File: src/rtl/battle_pkg.sv
// Shared types and default sizing for the battle turn timer.
package battle_pkg;

    localparam int SEC_W_DEFAULT   = 7;
    localparam int MAX_SEC_DEFAULT = 99;

    typedef enum logic [1:0] {
        IDLE,
        RUN,
        PAUSED,
        DONE
    } timer_state_t;

endpackage

File: src/rtl/tick_sync.sv
// Brings an asynchronous divider level into the clk domain and emits a
// registered one-cycle strobe for each rising edge of that level.
module tick_sync (
    input  logic clk,
    input  logic rst_n,
    input  logic level_i,
    output logic tick_o
);

    logic sync1_q;
    logic sync2_q;
    logic prev_q;
    logic tick_q;
    logic tick_d;

    assign tick_d = sync2_q & ~prev_q;

    // NOTE: non-blocking assignments let every flop sample the pre-edge value,
    // which is what makes this a shift chain rather than a single wire.
    always_ff @(posedge clk or negedge rst_n) begin
        if (!rst_n) begin
            sync1_q <= 1'b0;
            sync2_q <= 1'b0;
            prev_q  <= 1'b0;
            tick_q  <= 1'b0;
        end else begin
            sync1_q <= level_i;
            sync2_q <= sync1_q;
            prev_q  <= sync2_q;
            tick_q  <= tick_d;
        end
    end

    assign tick_o = tick_q;

endmodule

File: src/rtl/battle_turn_timer.sv
// Battle turn countdown: synchronised 1 Hz / 10 Hz ticks drive a loadable timer.
// Define TENTHS_EN for 0.1 s resolution driven by the 10 Hz tick.
module battle_turn_timer
    import battle_pkg::*;
#(
    parameter int SEC_W   = SEC_W_DEFAULT,
    parameter int MAX_SEC = MAX_SEC_DEFAULT
) (
    input  logic             clk,
    input  logic             rst_n,
    input  logic             clk_1hz_in,
    input  logic             clk_10hz_in,
    input  logic             load,
    input  logic [SEC_W-1:0] load_sec,
    input  logic             start,
    input  logic             pause,
    output logic [SEC_W-1:0] sec_left,
    output logic [3:0]       tenths_left,
    output logic             tick_1hz,
    output logic             tick_10hz,
    output logic             running,
    output logic             expired
);

    timer_state_t     state_q, state_d;
    logic [SEC_W-1:0] sec_q, sec_d;
    logic [3:0]       tenths_q, tenths_d;
    logic             expired_q, expired_d;
    logic [SEC_W-1:0] load_clamped;
    logic             count_zero;
    logic             dec_tick;

    tick_sync u_sync_1hz (
        .clk     (clk),
        .rst_n   (rst_n),
        .level_i (clk_1hz_in),
        .tick_o  (tick_1hz)
    );

    tick_sync u_sync_10hz (
        .clk     (clk),
        .rst_n   (rst_n),
        .level_i (clk_10hz_in),
        .tick_o  (tick_10hz)
    );

`ifdef TENTHS_EN
    assign dec_tick = tick_10hz;
`else
    assign dec_tick = tick_1hz;
`endif

    assign load_clamped = (load_sec > SEC_W'(MAX_SEC)) ? SEC_W'(MAX_SEC) : load_sec;
    assign count_zero   = (sec_q == '0) && (tenths_q == 4'd0);

    // NOTE: every output of this block gets a default first so no path leaves
    // a variable unassigned, which would otherwise infer a latch.
    always_comb begin
        state_d   = state_q;
        sec_d     = sec_q;
        tenths_d  = tenths_q;
        expired_d = 1'b0;
        if (load) begin
            sec_d    = load_clamped;
            tenths_d = 4'd0;
            state_d  = IDLE;
        end else begin
            case (state_q)
                IDLE, PAUSED: begin
                    if (start) begin
                        if (count_zero) begin
                            state_d   = DONE;
                            expired_d = 1'b1;
                        end else begin
                            state_d = RUN;
                        end
                    end
                end
                RUN: begin
                    if (pause) state_d = PAUSED;
                    // A tick coinciding with pause still counts; reaching zero wins over pause.
                    if (dec_tick && !count_zero) begin
`ifdef TENTHS_EN
                        if (tenths_q == 4'd0) begin
                            tenths_d = 4'd9;
                            sec_d    = sec_q - 1'b1;
                        end else begin
                            tenths_d = tenths_q - 4'd1;
                        end
`else
                        sec_d = sec_q - 1'b1;
`endif
                        if ((sec_d == '0) && (tenths_d == 4'd0)) begin
                            state_d   = DONE;
                            expired_d = 1'b1;
                        end
                    end
                end
                default: ;
            endcase
        end
    end

    always_ff @(posedge clk or negedge rst_n) begin
        if (!rst_n) begin
            state_q   <= IDLE;
            sec_q     <= '0;
            tenths_q  <= 4'd0;
            expired_q <= 1'b0;
        end else begin
            state_q   <= state_d;
            sec_q     <= sec_d;
            tenths_q  <= tenths_d;
            expired_q <= expired_d;
        end
    end

    assign sec_left    = sec_q;
    assign tenths_left = tenths_q;
    assign running     = (state_q == RUN);
    assign expired     = expired_q;

endmodule

File: config.mk
export PLATFORM = asap7
export DESIGN_NAME = battle_turn_timer
export DESIGN_NICKNAME = d
export VERILOG_FILES = /design/src/rtl/battle_pkg.sv /design/src/rtl/tick_sync.sv /design/src/rtl/battle_turn_timer.sv
export SDC_FILE = /design/constraint.sdc
export NUM_CORES = 1
export LEC_CHECK = 0
export BUFFER_PORTS_ARGS = -buffer_cell BUFx4_ASAP7_75t_R
export CORE_ASPECT_RATIO = 1.4
export CORE_UTILIZATION = 40
export CORNER = WC
export DETAILED_ROUTE_END_ITERATION = 8
export GPL_TIMING_DRIVEN = 1
export PLACE_DENSITY = 0.66
export RECOVER_POWER = 50
export SYNTH_ARGS = -nofsm -noshare
export SYNTH_HDL_FRONTEND = slang
export SYNTH_HIERARCHICAL = 1
export SYNTH_MINIMUM_KEEP_SIZE = 0
export SYNTH_SLANG_ARGS = --single-unit
File: constraint.sdc
# times in ps, capacitances in fF
create_clock -name clk -period 435 [get_ports clk]
set_input_delay 43.5 -clock clk [delete_from_list [all_inputs] [get_ports clk]]
set_output_delay 43.5 -clock clk [all_outputs]
set_load 10 [all_outputs]
==> run summary <==
The flow ran to the end, and the final reports show no timing, DRC or antenna violations. The number of pins exceeding their max-slew limit in the final report came out at 0. The worst setup path is captured at an output port. Global routing used 5.775% of the available tracks. For this design the ratio of total power to cell area is 4555 nW/um^2. Count of maximum capacitance violations: 0.

The startpoint identified for the worst register-to-register timing path is sec_left[0]$_DFFE_PN0P_. The tools report the number of filler cells placed in the layout as 210. The M3 routing resource usage after global routing came out at 11.77%. Row generation in the floorplan step produced 26 rows. At the end of routability-driven placement, the weighted congestion stood at 0.5030. The path with the worst hold slack has its endpoint at u_sync_1hz/sync1_q$_DFF_PN0_. Clock latency on the worst-skew pair, taken at its later pin, is 67 ps. The fraction of synthesis flops using an asynchronous set or reset pin is 100.0%, and the post-detailed-placement half-perimeter wirelength is 219.9 microns. At the pin with the least slew margin, the transition time is 96.11 ps. For this block, the initial DRC count from the detailed router was 20.

For this block, the via count after detailed routing is 1070. The number of nets in the final layout was 164; the worst-case register-to-register setup slack was 69 ps. After detailed routing, the number of remaining DRC violations is 0.

The number of distinct library cell variants in the gate-level netlist after synthesis is 34, and the total of warnings raised by yosys is 34. Maximum level of the CTS H-tree: 1. The critical path is of the flop to output port type.

Summing internal, switching and leakage power gives 89.65 uW. The run gives 3 as the count of TritonRoute iterations in the first routing pass. The register area share after synthesis is 46.02%, and the cell leakage power is 0.1783 uW. Global routing finished with a remaining overflow of 0. The post-route non-filler standard cell count is 201, and the cell count of the worst hold path is 2. Compared with the post-synthesis result, the final layout area differs by 32.74%. After layout, the worst path uses 85.17% of the clock period. The total negative slack was 0 ps.

Element type at the critical path start: a flop. In this run the most critical hold path is launched from clk_1hz_in. TritonCTS built the clock tree. The final period demand of the worst path is 370.5 ps, and the average size of a mapped cell is 0.1399 sq um. The tools report the maximum count of clock buffers along a single path as 2. The tools report the cell area after synthesis as 14.83 sq um. Entering global routing, the biggest net connects 14 pins. In the layout the commonest cells are BUFx4 (24), DFFASRHQNx1 (18), TIEHIx1 (18). The post-route netlist has 37.58% of its cells at a drive strength greater than 1. The worst pin sits at a relative slew slack of 69.97%.

The tools report the timing startpoint of the critical path as state_q[0]$_DFFE_PN0P_. Timing would allow up to 2.699 GHz. M3 is the most crowded layer.

After clock tree synthesis, the clock-pin slew on the worst setup and hold paths is 50 ps. Global routing consumed, on the M2 layer, 11.29% of the routing resources. The run gives 0 as the final count of hold timing violations.

The first global-routing pass estimated 485 microns of wire. Routed wirelength normalized by instance count: 1.423 microns. Counting every sink on the clock net gives 18. The repair_antennas step left the layout with diodes totalling 0. The tools report the boundary pin count as 29. The quantity of I/O buffers inserted on ports is 24, and the M4 track utilization from global routing is 2.119%. The post-synthesis cell count was 106. The cell at the root of the clock tree was BUFx2. Setup violations remaining at the end of the flow were counted as 0. The final layout contains routed wiring with a total length of 286 microns. The region available for standard cell placement spans 35.63 sq um. In the synthesized netlist the dominant register cell turns out to be DFFASRHQNx1. The number of vias per cell after detailed routing came out at 5.323. Leaving out fill and tap cells, the most frequent cell in the layout is BUFx4. After synthesis the netlist holds a flip-flop and latch count of 18. In the detailed route, the total length drawn on M4 is 24 microns. The logs give 1345 uV for the worst-case vdd ir drop and 0 for the number of antenna-violating nets in the routed design.

Gates resized during post-CTS repair numbered 0. The wire length on M2 was 95 microns; the number of placed instances with taps included was 192. The flip-flop count of the largest register, all copies and words added was 7; the sum of M3 wire segment lengths after detailed routing was 148 microns. The maximum fanout along the worst path is 7. Area of the die: 65.76 sq um.

The die is 9.203 microns tall. Setup repair after global routing left no endpoint under its margin. The logs give 327 ps for the critical path data arrival time and 41.61% for the starting utilization of the core area.

For the number of buffers created by CTS, the log shows 3. The number of cells on the worst reg-to-reg path is 4. Clock skew on the completed layout was measured at 6.478 ps. The path class of the tightest hold or removal check is input pin to flop. The tools report the number of global-route vias before repair as 1097. The tools report the data required time at the worst endpoint as 392 ps. End of the worst register-to-register path: sec_left[5]$_DFFE_PN0P_. Measured along the x axis, the die boundary spans 7.145 microns.
[Yosys cell counts, types with 3 or more instances]
cell	number	share of area [%]
AND4x1	3	2.1
BUFx2	5	2.5
OR3x1	4	2.4
AO21x1	6	3.5
AND4x2	3	2.4
INVx1	16	4.7
AND2x2	4	2.4
DFFASRHQNx1	18	46
TIEHIx1	3	0.88
OR4x1	4	2.8
AND3x1	6	3.5
[report_power, final]
group / total (uW) / switching [uW] / internal, uW
clock network: 23.6 / 12.0 / 11.6
logic: 30.9 / 18.9 / 11.9
registers: 35.2 / 3.41 / 31.7
[routing by layer]
layer / share of wire [%] / up-vias
M1: - / 418
M2: 33 / 564
M3: 52 / 67
M4: 8.4 / 21
M5: 5.9 / 0
M6: 0 / 0
M7: 0 / -
[layout make-up]
class	instances	area, sq um	share of cell area (%)
repair buffers	29	2.814	14.30
multi-input cells	55	6.109	31.04
clock buffers	4	0.3937	2.000
well taps	52	1.516	7.704
tie cells	22	0.9623	4.889
inverters	21	1.064	5.407
flip-flops and latches	18	6.823	34.67
[stage by stage]
step | util [%] | hold slack [ps] | setup slack, ps | area [sq um]
detailed placement | 53.11 | 59.92 | 75.54 | 18.92
finish | 55.24 | 7.172 | 64.49 | 19.68
floorplan | - | 15.25 | 36.16 | 15.62
global route | 55.24 | 1.514 | 51.72 | 19.68
global placement | 53.11 | 59.77 | 82.94 | 18.92
CTS | 55.24 | 5.868 | 64.28 | 19.68
[logic make-up after synthesis]
family	after synthesis	synth area share (%)
and+or+nand+nor	37	25.76
buffers and inverters	29	11.60
AOI/OAI and AO/OA	18	15.44
DFF	18	46.02
other	4	1.180
[how the worst max path moves through the flow]
stage                               to  slack (ps)
2_1_floorplan  sec_left[2]$_DFFE_PN0P_          36
3_3_place_gp   sec_left[5]$_DFFE_PN0P_          83
3_5_place_dp   sec_left[5]$_DFFE_PN0P_          76
4_1_cts                        running          64
5_1_grt                        running          52
6_report                       running          64
[worst max-delay path: stages, from the launching register on]
cell and delay (ps):
DFFASRHQNx1 130, INVx3 34, AND2x2 40, BUFx4 54
[repair_timing]
action | in CTS | in global routing
hold buffers | 5 | 0
setup buffers | 0 | 0
hold endpoints to repair | 20 | 0
Power figures use the tool's default switching activity.
